<file path="config.mk">
export PLATFORM = ihp-sg13g2
export DESIGN_NAME = seq_restoring_divider
export DESIGN_NICKNAME = d
export VERILOG_FILES = /design/src/rtl/seq_restoring_divider.sv
export SDC_FILE = /design/constraint.sdc
export NUM_CORES = 1
export LEC_CHECK = 0
export BUFFER_PORTS_ARGS = -buffer_cell sg13g2_buf_1
export CELL_PAD_IN_SITES_DETAIL_PLACEMENT = 0
export CELL_PAD_IN_SITES_GLOBAL_PLACEMENT = 1
export CORE_ASPECT_RATIO = 0.7
export CORE_MARGIN = 25
export CORE_UTILIZATION = 37
export DETAILED_ROUTE_END_ITERATION = 12
export PLACE_DENSITY_LB_ADDON = 0.1
export SYNTH_ARGS = -nofsm -noshare
export SYNTH_HDL_FRONTEND = slang
export SYNTH_SLANG_ARGS = --single-unit
</file>
<file path="constraint.sdc">
create_clock -name clk -period 1.69 [get_ports clk]
set_input_delay 0.0845 -clock clk [delete_from_list [all_inputs] [get_ports clk]]
set_output_delay 0.0845 -clock clk [all_outputs]
set_load 0.05 [all_outputs]
</file>
<file path="src/rtl/seq_restoring_divider.sv">
// Radix-2 restoring divider for unsigned operands: one quotient bit per clock,
// with a start/busy/done handshake and registered results.
module seq_restoring_divider #(
  parameter int WIDTH = 8
) (
  input  logic             clk,
  input  logic             rst,
  input  logic             start,
  input  logic [WIDTH-1:0] dividend,
  input  logic [WIDTH-1:0] divisor,
  output logic             busy,
  output logic             done,
  output logic [WIDTH-1:0] quotient,
  output logic [WIDTH-1:0] remainder,
  output logic             div_by_zero
);

  localparam int CW = $clog2(WIDTH + 1);

  typedef enum logic [1:0] {IDLE, RUN, DONE} state_t;

  state_t           state;
  logic [WIDTH-1:0] rem_w;
  logic [WIDTH-1:0] dq_w;
  logic [WIDTH-1:0] dvs_w;
  logic [CW-1:0]    cnt;

  logic [WIDTH:0]   shifted;
  logic [WIDTH-1:0] diff;
  logic             carry;
  logic             no_borrow;
  logic [WIDTH-1:0] rem_next;
  logic [WIDTH-1:0] dq_next;

  // Ripple full-adder chain computing shifted + ~{0,divisor} + 1; the top
  // stage only needs its carry since the result never exceeds WIDTH bits.
  always_comb begin
    shifted = {rem_w, dq_w[WIDTH-1]};
    diff    = '0;
    carry   = 1'b1;
    for (int i = 0; i < WIDTH; i++) begin
      diff[i] = shifted[i] ^ ~dvs_w[i] ^ carry;
      carry   = (shifted[i] & ~dvs_w[i]) | (carry & (shifted[i] ^ ~dvs_w[i]));
    end
    no_borrow = shifted[WIDTH] | carry;
    rem_next  = no_borrow ? diff : shifted[WIDTH-1:0];
    dq_next   = {dq_w[WIDTH-2:0], no_borrow};
  end

  always_ff @(posedge clk) begin
    if (rst) begin
      state       <= IDLE;
      rem_w       <= '0;
      dq_w        <= '0;
      dvs_w       <= '0;
      cnt         <= '0;
      busy        <= 1'b0;
      done        <= 1'b0;
      quotient    <= '0;
      remainder   <= '0;
      div_by_zero <= 1'b0;
    end else begin
      case (state)
        IDLE: begin
          if (start) begin
            if (divisor != '0) begin
              dq_w        <= dividend;
              dvs_w       <= divisor;
              rem_w       <= '0;
              cnt         <= CW'(WIDTH);
              div_by_zero <= 1'b0;
              busy        <= 1'b1;
              state       <= RUN;
            end else begin
              quotient    <= '1;
              remainder   <= dividend;
              div_by_zero <= 1'b1;
              done        <= 1'b1;
              state       <= DONE;
            end
          end
        end
        RUN: begin
          rem_w <= rem_next;
          dq_w  <= dq_next;
          cnt   <= cnt - 1'b1;
          // Last iteration: publish the freshly computed bits, not the stale ones.
          if (cnt == CW'(1)) begin
            quotient  <= dq_next;
            remainder <= rem_next;
            busy      <= 1'b0;
            done      <= 1'b1;
            state     <= DONE;
          end
        end
        DONE: begin
          done  <= 1'b0;
          state <= IDLE;
        end
        default: state <= IDLE;
      endcase
    end
  end

endmodule

</file>
* After elaboration in Yosys (flattened, before gate mapping) *
Index checks and enable logic that the tools add are counted.
W data, S select, Z words.

storage, ports and cells
  memory bits (read-only) = 0
  memories kept = 0
  register bits = 49
  bits of input ports = 19
  bits in writable memories = 0
  output and inout bits = 19
  latch bits = 0
  word-level logic and storage cells = 108

operators by class
  order comparisons = 0
  bitwise gates (word level) = 48
  eq/ne operators = 7
  divide/modulo/power cells = 0
  mux-type cells = 31
  add/sub/neg operators = 1
  reductions and logical operators = 11
  shift operators = 0
  $mul = 0

operators by type and width
  kind                   number
  $mux W8                11
  $pmux W8 S2            4
  $and A1 B1 Y1          15
  $xor A1 B1 Y1          15
  $reduce_and A4 Y1      3
  $not A1 Y1             9
  $or A1 B1 Y1           9
  $mux W4                2
  $ne A2 B2 Y1 const B   4
  $pmux W4 S2            1
  $reduce_bool A8 Y1     1
  $mux W1                7
  $mux W2                3
  $reduce_and A3 Y1      2
  $eq A4 B1 Y1 const B   1
  $pmux W2 S2            1
  $reduce_and A2 Y1      2
  $sub A4 B1 Y4 const B  1
  $pmux W1 S3            1
  $reduce_bool A3 Y1     1
  $eq A2 B1 Y1 const B   1
  $eq A2 B2 Y1 const B   1
  $logic_not A2 Y1       1
  $pmux W1 S2            1
  $reduce_bool A2 Y1     1

* Logic depth before layout (Yosys ltp) *
Gate-level depths: netlist of the first run.

  depth in word-level cells = 21
  gate-level depth with buffers = 10
  depth with buffers taken out = 8

* Worst setup path after synthesis of the first run *
Ideal clock, no wire load.

  kind = flip-flop to flip-flop
  from = register rem_w[0]
  to = register remainder[5]
  path slack = -0.072 ns
  data arrival time = 1.635 ns
  data required time = 1.563 ns
  cell stages (with the launch flop) = 9
  library setup time = 0.127 ns
  clock period less this slack = 1.762 ns
  buffers on the path = 0
  cells stage by stage = dfrbpq_1 -> nand2b_1 -> a221oi_1 -> o21ai_1 -> a221oi_1 -> nor3_1 -> nor4_2 -> mux2_1 -> o21ai_1

between the ends
  word-level cells in the longest chain between the ends = 19
  elaborated cells between the ends (all ways) = 21
  classes of those cells = mux (3); bitwise (18)

ends and longest elaborated chain
  element                 RTL line  text
  start, declared         23        logic [WIDTH-1:0] rem_w;
  start signal, assigned  84        rem_w <= rem_next;
  $xor A1 B1 Y1           43        carry = (shifted[i] & ~dvs_w[i]) | (carry & (shifted[i] ^ ~dvs_w[i]));
  $and A1 B1 Y1           43
  $or A1 B1 Y1 (*)        43
  $and A1 B1 Y1 (*)       43
  $or A1 B1 Y1 (*)        43
  $and A1 B1 Y1 (*)       43
  $or A1 B1 Y1 (*)        43
  $and A1 B1 Y1 (*)       43
  [... 3 more ...]        -
  $and A1 B1 Y1           43
  $or A1 B1 Y1            43
  $and A1 B1 Y1           43
  $or A1 B1 Y1            43
  $or A1 B1 Y1            45        no_borrow = shifted[WIDTH] | carry;
  $mux W8 (*)             46        rem_next = no_borrow ? diff : shifted[WIDTH-1:0];
  $mux W8 (*)             88        if (cnt == CW'(1)) begin
  $pmux W8 S2 (*)         63        case (state)
  end signal, assigned    76        remainder <= dividend;
  end signal, assigned    90        remainder <= rem_next;
  end, declared           14        output logic [WIDTH-1:0] remainder,

Mark *: on every way between the ends. The rest lies on a longest branch, timed or not. The select of a mux whose other input is x is not followed.
A chain may end at the register's enable or synchronous reset.

* Worst setup path in the final report of the first run *
  from = register dvs_w[0]
  to = register remainder[2]

between the ends
  word-level cells in the longest chain between the ends = 21
  elaborated cells between the ends (all ways) = 23
  classes of those cells = mux (3); bitwise (20)

ends and longest elaborated chain
  element                                                RTL line  text
  start, declared                                        25        logic [WIDTH-1:0] dvs_w;
  start signal, assigned                                 68        dvs_w <= divisor;
  $not A1 Y1 (*)                                         43
  $and A1 B1 Y1 / $xor A1 B1 Y1 (equally long branches)  43
  $or A1 B1 Y1 (*)                                       43
  $and A1 B1 Y1 (*)                                      43
  $or A1 B1 Y1 (*)                                       43
  $and A1 B1 Y1                                          43
  $or A1 B1 Y1                                           43
  $and A1 B1 Y1                                          43
  [... 5 more ...]                                       -
  $and A1 B1 Y1                                          43
  $or A1 B1 Y1                                           43
  $and A1 B1 Y1                                          43
  $or A1 B1 Y1                                           43
  $or A1 B1 Y1                                           45
  $mux W8 (*)                                            46
  $mux W8 (*)                                            88
  $pmux W8 S2 (*)                                        63

Marks and branches as above.

==> metrics, run 1 <==
outcome=finished clean; Initial Util=between 30 and 40%; hold_sp=divisor[2]; Fin. Hold Viols=0; Syn Inst Count=347; Critical R2R Capture=remainder[2]; setup_tns=0 ns; Routed WL=10890 um; Routed Antenna Nets=0; nets=492; global-route wire length before repair=17020 um; worst skew pair latency=0.17 ns; row count=25; crit-path max FO=6; Metal4 WL post-DR=72 um; FF-to-FF Start=dvs_w[0]; fin area=6312 sq um; initial antenna violation count=0; core area=between 10000 and 15000 sq um; Top FF cell, synth=dfrbpq_1; Num Clock Sinks=49; H-tree lvl count=3; GP Congestion=0.4923; commonest non-fill, non-tap cell in the layout=buf_1; minimum clock period after layout=1.622 ns; Fin Hold WS=0.08251 ns; post-layout util=47.33%; fin crit share=95.99%; Ant. Diodes=0; number of global-route vias before repair=2792; main combinational cell family by area after synthesis=simple AND/OR/NAND/NOR gates; WHS Path Cells=3; reg2reg setup slack=~0.068 ns; layout cell share with drive strength beyond 1=6.695%; Synth Cell Area=roughly 5200 sq um; multiplexer share of the synthesized area=1.396%; Metal3 wire length=5159 um; R2R depth=11; Via Count=2641; Total GRT Usage=5.252%; most frequent cells in the layout=buf_1, tiehi, nand2_1; final setup violation count=0; crit start category=flop; Die W=around 190 um; WP data arrival=1.65 ns; synthesis warning total=1; unrepaired setup endpoints after global routing=true; CTS root buf=buf_8; Compound-Gate Fraction of Synth Area=15.77%; top layer in use=Metal4; Tap Count=0; vias per cell=5.525; Max-slew headroom=84.25%; WL/cell=22.78 um; CTS tree=done; Critical Path Sink Type=flop; GRT overflow=0; max_cap viols=0; drt first-iter violations=approximately 150; Max Clk Rate=0.6164 GHz; I/O pin count=38; share of the yosys chip area belonging to registers=46.16%; Port Buffers=37; dpl cell area=just under 6000 sq um; Bufs on Longest Clock Path=2; Worst Hold Class=in2reg; TritonRoute pass-1 iters=4; PwrDens=slightly below 500 nW/um^2; Clock Skew=~0.0022 ns; synthesized area per cell=~15 sq um; HPWL after DPL=roughly 8500 um; maximum number of pins on one net before global-route repair=9; Pleak=approximately 0.46 uW; peak supply drop=7.876 mV; DRT Metal2 WL=5657 um; post-synthesis simple-gate area fraction=26.97%; Remaining DRCs=0; post-synth cell types=34; CP required=1.72 ns; die area=28600 sq um; Worst-Margin Slew=0.3949 ns; Final Max Tran Viols=0; critical path type=reg2reg; Synth Register Bits=49; XOR/XNOR Fraction of Synth Area=3.629%; die extent in y=~150 um; WHS Endpoint=dvs_w[2]; Reg clk slew, reported paths=~0.03 ns; pins over their fanout limit=0; Area Growth Syn to Fin=21.39%; CTS buffer count=9
==> stage by stage <==
stage                     instances  worst slack (ns)  power (uW)
after floorplan                 395          -0.06200        2204
after global placement          451           0.08557        2369
after detailed placement        451          -0.02562        2373
after CTS                       469           0.02277        3111
after global routing            478          -0.05131        3269
final                           478           0.06771        3108
==> synth_stat cells, types with 2 or more instances <==
library cell   n  area, sq um
nand4_1        2        21.77
o21ai_1       26        235.9
mux2_1         4        72.58
or2_1          2        18.14
nand2b_1       9        81.65
nand2_1       48        348.4
or2_2          2        21.77
dfrbpq_1      49         2400
buf_4          2        29.03
nand3_1        6        54.43
nor2_1        23        166.9
buf_1         14        101.6
nor2b_1        9        81.65
nor4_1         5        54.43
and2_1         6        54.43
buf_2          2        18.14
nand3b_1      12        152.4
nor3_1        22        199.6
nor4_2         2        43.55
a221oi_1      16        232.2
or3_1          3        38.10
a22oi_1        2        21.70
xnor2_1       12        174.2
a21oi_1       35        317.5
inv_1         25        136.1
==> report_power, final <==
| group | internal [uW] | switching (uW) |
|---|---|---|
| registers | 1710 | 52.5 |
| clock network | 405 | 308 |
| logic | 234 | 400 |
==> worst max-delay path by stage <==
stage / cells after the start / from / end
global route: 11 / dvs_w[0] / remainder[2]
finish: 11 / dvs_w[0] / remainder[2]
floorplan: 8 / dvs_w[1] / remainder[5]
global placement: 9 / dvs_w[0] / remainder[1]
detailed placement: 9 / dvs_w[0] / remainder[1]
CTS: 11 / dq_w[7] / remainder[0]
==> critical path: stages, from the launching register on <==
cell and delay (ns):
dfrbpq_2 0.19, nor2b_2 0.11, a221oi_1 0.07, buf_2 0.11, o21ai_1 0.11, buf_2 0.14
a21oi_2 0.08, a221oi_1 0.16, buf_2 0.15, nor3_2 0.06, xnor2_1 0.14, a221oi_1 0.16
==> kinds of logic (layout without fill, tap and decap cells) <==
family          count (synthesis)  in the layout
mux                             4              4
buf+inv                        44            127
compound gates                 80             80
simple gates                  156            156
other cells                     1             49
flops                          49             49
xor+xnor                       13             13
==> cell type report <==
type                            count  area, sq um
Sequential cell                    49         2406
Clock inverter                      7        38.10
Inverter                           25        136.1
Timing Repair Buffer               86        635.0
Tie cell                           49        355.6
Fill cell                         833         7024
Multi-Input combinational cell    253         2529
Clock buffer                        9        212.3
==> metal layers <==
metal,vias to the layer above,GRT usage [%]
Metal5,-,0
Metal4,0,0
Metal3,23,9.208
Metal2,1170,12.10
Metal1,1448,-
==> state kept, by name, indices dropped and copies added, names as in the netlist <==
signal and flops:
dvs_w 8, busy 1, cnt 4, div_by_zero 1, remainder 8, done 1
quotient 8, state 2, rem_w 8, dq_w 8
==> repair_timing <==
action,in CTS,in global routing
gates resized for setup,2,5
endpoints found under the setup margin,5,14
setup buffers,2,9
hold buffers,0,0
pin swaps,2,9
endpoints found under the hold margin,0,0
Power figures use the tool's default switching activity.
==> run 2, diff against run 1 <==
CAP_MARGIN = 20   (was unset)
SETUP_SLACK_MARGIN = 0.4   (was unset)
==> run 2 against run 1 <==
  * The flow now finishes with violations (negative setup slack)
  * Clock skew grew 0.0013 ns
  * Clock power is essentially flat
  * Critical endpoint is now remainder[5]
  * Flip-flop and latch count is the same
  * Clock-buffer cell count is the same
  * Sequential power is essentially flat
  * Core utilization grew 2.1 points
==> metrics, run 2 (same netlist as run 1, synthesis figures left out) <==
pins over their fanout limit=0 (unchanged); Gate power share=21.6% (was 20.4%); setup_tns=-0.03893 ns (was 0 ns); die extent in y=149.2 um (unchanged); Routed WL=11090 um (was 10890 um); switching share of power=24.42% (was 24.49%); final setup violation count=2 (was 0); Worst-Margin Slew=0.3211 ns (was 0.3949 ns); Total GRT Usage=5.462% (was 5.252%); HPWL after DPL=8521 um (was 8530 um); GRT overflow=0 (unchanged); final worst slack=-0.02423 ns (was 0.06771 ns); TritonRoute pass-1 iters=4 (unchanged); pre-CTS WS=0.04383 ns (was -0.02562 ns); max_cap viols=0 (unchanged); number of global-route vias before repair=2933 (was 2792); largest stage delay on the critical path=0.23 ns (was 0.19 ns); Remaining DRCs=0 (unchanged); Die W=191.7 um (unchanged); Clock Skew=0.003493 ns (was 0.002159 ns); Critical R2R Capture=remainder[5] (was remainder[2]); CTS root buf=buf_8 (unchanged); hold buffers post-CTS=0 (unchanged); final std cells w/o fill=503 (was 478); Ant. Diodes=0 (unchanged); Num Clock Sinks=49 (unchanged); vias per cell=5.441 (was 5.525); drt first-iter violations=133 (was 151); Clock power frac=22.7% (was 23.0%); Fin. Hold Viols=0 (unchanged); row count=25 (unchanged); Critical Path Sink Type=flop (unchanged); Worst Hold Class=in2reg (unchanged); Bufs on Longest Clock Path=2 (unchanged); Tap Count=0 (unchanged); WHS Path Cells=3 (unchanged); Area Growth Syn to Fin=26.83% (was 21.39%); Max-slew headroom=87.19% (was 84.25%); placed insts=455 (was 451); crit start category=flop (unchanged); Via Count=2737 (was 2641); I/O pin count=38 (unchanged); peak supply drop=6.531 mV (was 7.876 mV); outcome=finished, violations left (was finished clean); fin crit share=101.4% (was 95.99%); CP required=1.74 ns (was 1.72 ns); WL/cell=22.04 um (was 22.78 um); global-route wire length before repair=17830 um (was 17020 um); Max Clk Rate=0.5834 GHz (was 0.6164 GHz); WP data arrival=1.77 ns (was 1.65 ns); unrepaired setup endpoints after global routing=true (unchanged); Worst path slowest cell=a221oi_1 (was dfrbpq_2); worst skew pair latency=0.18 ns (was 0.17 ns); die area=28600 sq um (unchanged); CTS buffer count=9 (unchanged); Pleak=0.4381 uW (was 0.4565 uW); Final Max Tran Viols=0 (unchanged); initial antenna violation count=0 (unchanged); Initial Util=38.99% (unchanged); R2R depth=10 (was 11); failing checks=negative setup slack; post-layout util=49.46% (was 47.33%); hold_sp=divisor[4] (was divisor[2]); core area=13340 sq um (unchanged); reg2reg setup slack=-0.02 ns (was 0.07 ns); maximum number of pins on one net before global-route repair=9 (unchanged); layout cell share with drive strength beyond 1=9.940% (was 6.695%); FF-to-FF Start=dvs_w[1] (was dvs_w[0]); crit-path max FO=4 (was 6); Reg clk slew, reported paths=0.03 ns (about the same); CP cell instances=nand2b_1 -> a221oi_1 -> o21ai_1 -> buf_1 -> a221oi_1 -> buf_2 -> nor3_2 -> nor4_2 -> mux2_1 -> o21ai_1 (was nor2b_2 -> a221oi_1 -> buf_2 -> o21ai_1 -> buf_2 -> a21oi_2 -> a221oi_1 -> buf_2 -> nor3_2 -> xnor2_1 -> a221oi_1); H-tree lvl count=3 (unchanged); Top delay family on crit path=compound AO/OA/AOI/OAI gates (unchanged); GP Congestion=0.4947 (was 0.4923); P_int=2383 uW (was 2347 uW); nets=517 (was 492); minimum clock period after layout=1.714 ns (was 1.622 ns); switching power total=770.1 uW (was 761.4 uW); Port Buffers=37 (unchanged); commonest non-fill, non-tap cell in the layout=buf_1 (unchanged); WHS Endpoint=dvs_w[4] (was dvs_w[2]); critical path type=reg2reg (unchanged); CP Buf/Inv Count=2 (was 3); CTS tree=done (unchanged); PwrDens=478.2 nW/um^2 (was 492.4 nW/um^2); Routed Antenna Nets=0 (unchanged); most frequent cells in the layout=buf_1, tiehi, nand2_1 (unchanged); Seq pwr share=55.7% (was 56.7%)
[run 2: cell types whose count changed in the layout (fill, tap and decap cells not counted), sizes merged]
cell	delta
buf	+25
[run 2: what timing repair did]
| item | CTS | global route |
|---|---|---|
| setup buffers | 23 | 9 |
| resized for setup | 8 | 13 |
| cloned | 0 | 0 |
| endpoints found under the setup margin | 23 | 28 |
| pin swaps | 18 | 18 |
[run 2: metrics by stage]
| stage | area [sq um] | total power, uW | hold WS, ns |
|---|---|---|---|
| finish | 6595 | 3154 | 0.08752 |
| global route | 6595 | 3315 | 0.07682 |
| CTS | 6472 | 3143 | 0.07206 |
| detailed placement | 6022 | 2388 | 0.2709 |
| global placement | 6022 | 2385 | 0.2649 |
| floorplan | 5581 | 2207 | 0.1903 |
[run 2: power by group through the flow]
| stage | sequential (uW) | combinational [uW] | clock (uW) |
|---|---|---|---|
| after floorplan | 1830 | 373 | 0 |
| after global placement | 1770 | 615 | 0 |
| after detailed placement | 1770 | 617 | 0 |
| after CTS | 1760 | 650 | 736 |
| after global routing | 1770 | 761 | 786 |
| final | 1760 | 681 | 715 |
[run 2: worst register-to-register path, stage by stage, from the launching register on]
cell	delay [ns]
dfrbpq_2	0.19
nand2b_1	0.10
a221oi_1	0.23
o21ai_1	0.18
buf_1	0.10
a221oi_1	0.14
buf_2	0.14
nor3_2	0.05
nor4_2	0.19
mux2_1	0.20
o21ai_1	0.07
[run 2: final cells by class]
| class | instances | area (sq um) |
|---|---|---|
| Fill cell | 829 | 6741 |
| Multi-Input combinational cell | 253 | 2571 |
| Sequential cell | 49 | 2408 |
| Timing Repair Buffer | 111 | 872.7 |
| Tie cell | 49 | 355.6 |
| Clock buffer | 9 | 212.3 |
| Inverter | 25 | 137.9 |
| Clock inverter | 7 | 38.10 |
[run 2: worst max path at each step]
stage,start,to,slack [ns],cells after the start
global placement,dvs_w[1],remainder[5],0.08,9
floorplan,dvs_w[1],remainder[5],-0.06,8
CTS,dvs_w[0],remainder[2],0.10,9
detailed placement,dvs_w[1],remainder[5],0.04,9
finish,dvs_w[1],remainder[5],-0.02,10
global route,dvs_w[1],remainder[4],-0.17,11
[run 2: metal layers]
metal	track usage (%)	vias up	routed length (um)
Metal2	12.61	1218	5845
Metal3	9.561	24	5151
Metal4	0	0	90
Metal1	-	1495	-
Metal5	0	-	0
==> run 3, diff against run 2 <==
clock period = 1.8 ns   (was 1.69 ns; I/O delays follow)
==> run 3 against run 2 <==
  * The flow now finishes without violations
  * Sequential share of layout area grew 0.080 points
  * Combinational power fell by 4.7%
  * Non-clock buffer count fell by 3
  * Setup slack better by 0.11 ns
  * Clock skew is 0.00061 ns higher
  * Maximum frequency down 0.25%
  * Clock power fell by 6.2%
  * Core utilization decreased by 0.11 points
==> metrics, run 3 (same netlist as run 1, synthesis figures left out) <==
Clock power frac=22.6% (was 22.7%); GRT overflow=0 (unchanged); setup_tns=0 ns (was -0.03893 ns); Tap Count=0 (unchanged); Remaining DRCs=0 (unchanged); row count=25 (unchanged); Bufs on Longest Clock Path=2 (unchanged); final setup violation count=0 (was 2); Max-slew headroom=84.56% (was 87.19%); Num Clock Sinks=49 (unchanged); Fin. Hold Viols=0 (unchanged); Routed WL=11340 um (was 11090 um); Area Growth Syn to Fin=26.55% (was 26.83%); placed insts=445 (was 455); peak supply drop=5.976 mV (was 6.531 mV); layout cell share with drive strength beyond 1=11.80% (was 9.940%); Final Max Tran Viols=0 (unchanged); GP Congestion=0.4953 (was 0.4947); I/O pin count=38 (unchanged); hold buffers post-CTS=0 (unchanged); Clock Skew=0.004102 ns (was 0.003493 ns); largest stage delay on the critical path=0.18 ns (was 0.23 ns); P_int=2236 uW (was 2383 uW); pins over their fanout limit=0 (unchanged); final std cells w/o fill=500 (was 503); Pleak=0.4400 uW (was 0.4381 uW); crit-path max FO=3 (was 4); drt first-iter violations=182 (was 133); switching share of power=24.77% (was 24.42%); Multi-input gate area=2591 sq um (was 2571 sq um); CTS root buf=buf_8 (unchanged); Storage cell area=2408 sq um (unchanged); Ant. Diodes=0 (unchanged); switching power total=736.4 uW (was 770.1 uW); worst skew pair latency=0.18 ns (about the same); core area=13340 sq um (unchanged); Reg clk slew, reported paths=0.03 ns (about the same); unrepaired setup endpoints after global routing=true (unchanged); commonest non-fill, non-tap cell in the layout=buf_1 (unchanged); FF-to-FF Start=dvs_w[1] (unchanged); CP cell instances=nand2b_1 -> buf_1 -> buf_2 -> buf_2 -> buf_2 -> buf_2 -> buf_1 -> buf_1 -> buf_1 -> buf_1 -> buf_1 -> buf_1 -> o21ai_1 -> xor2_1 -> nor3_2 -> xnor2_1 -> buf_1 -> o21ai_1 (was nand2b_1 -> a221oi_1 -> o21ai_1 -> buf_1 -> a221oi_1 -> buf_2 -> nor3_2 -> nor4_2 -> mux2_1 -> o21ai_1); minimum clock period after layout=1.718 ns (was 1.714 ns); crit start category=flop (unchanged); initial antenna violation count=0 (unchanged); Gate power share=21.8% (was 21.6%); H-tree lvl count=3 (unchanged); die extent in y=149.2 um (unchanged); most frequent cells in the layout=buf_1, tiehi, nand2_1 (unchanged); Worst Hold Class=in2reg (unchanged); nets=514 (was 517); Port Buffers=37 (unchanged); HPWL after DPL=8405 um (was 8521 um); PwrDens=451.8 nW/um^2 (was 478.2 nW/um^2); CP required=1.84 ns (was 1.74 ns); Max Clk Rate=0.5819 GHz (was 0.5834 GHz); Via Count=2787 (was 2737); Fillers=830 (was 829); Critical Path Sink Type=flop (unchanged); Total GRT Usage=5.486% (was 5.462%); Initial Util=38.99% (unchanged); hold_sp=divisor[4] (unchanged); Routed Antenna Nets=0 (unchanged); WP data arrival=1.76 ns (was 1.77 ns); maximum number of pins on one net before global-route repair=9 (unchanged); global-route wire length before repair=17830 um (about the same); Worst-Margin Slew=0.3872 ns (was 0.3211 ns); max_cap viols=0 (unchanged); crit path from=dvs_w[1] (unchanged); outcome=finished clean (was finished, violations left); number of global-route vias before repair=2939 (was 2933); TritonRoute pass-1 iters=4 (unchanged); fin crit share=95.47% (was 101.4%); cell mode on critical path=buf_1; CTS tree=done (unchanged); Seq pwr share=55.6% (was 55.7%); Worst path slowest cell=dfrbpq_2 (was a221oi_1); die area=28600 sq um (unchanged); Die W=191.7 um (unchanged); vias per cell=5.574 (was 5.441); WL/cell=22.68 um (was 22.04 um); CTS buffer count=9 (unchanged); critical path type=reg2reg (unchanged)
run 3: area by class of cell:
type	instances	area share [%]
Timing Repair Buffer	108	12.77
Sequential cell	49	36.59
Tie cell	49	5.404
Inverter	25	2.068
Multi-Input combinational cell	253	39.37
Clock buffer	9	3.226
Clock inverter	7	0.5790
run 3: timing repair:
action,in CTS,in global routing
pin swaps,20,27
setup buffers,27,12
cloned,0,0
setup endpoints to repair,18,30
resized for setup,11,17
run 3: power by group through the flow:
stage	clock [uW]	combinational [uW]	sequential (uW)
2_1_floorplan	0	350	1720
3_3_place_gp	0	554	1670
3_5_place_dp	0	554	1670
4_1_cts	697	598	1650
5_1_grt	738	718	1660
6_report	671	649	1650
run 3: metrics by stage:
| step | hold WS (ns) | cell area (sq um) | setup WS [ns] | total power (uW) | utilization, % |
|---|---|---|---|---|---|
| CTS | 0.08195 | 6416 | 0.1829 | 2948 | 48.11 |
| global route | 0.09001 | 6581 | -0.03862 | 3118 | 49.35 |
| detailed placement | 0.2758 | 5917 | 0.08328 | 2223 | 44.37 |
| global placement | 0.2701 | 5917 | 0.1556 | 2221 | 44.37 |
| floorplan | 0.1958 | 5581 | 0.04880 | 2072 | - |
| finish | 0.09417 | 6581 | 0.08155 | 2973 | 49.35 |
run 3: worst paths after layout:
path | endpoint | slack [ns] | cells past startpoint
max reg2reg | rem_w[2] | 0.08 | 18
min | dvs_w[4] | 0.09 | 3
max | rem_w[2] | 0.08 | 18
min reg2reg | remainder[7] | 0.30 | 2
run 3: routing by layer:
metal	GRT usage, %	wire length [um]	vias to the layer above
Metal1	-	-	1485
Metal2	12.59	5615	1240
Metal3	9.451	5388	56
Metal4	0.2692	305	6
Metal5	0	31	-
run 3: worst max-delay path: cells and delay by family (launching register included):
family,cells,cell delay (ns)
buf+inv,12,0.85
xor+xnor,2,0.28
flops,1,0.18
simple gates,2,0.14
compound gates,2,0.13
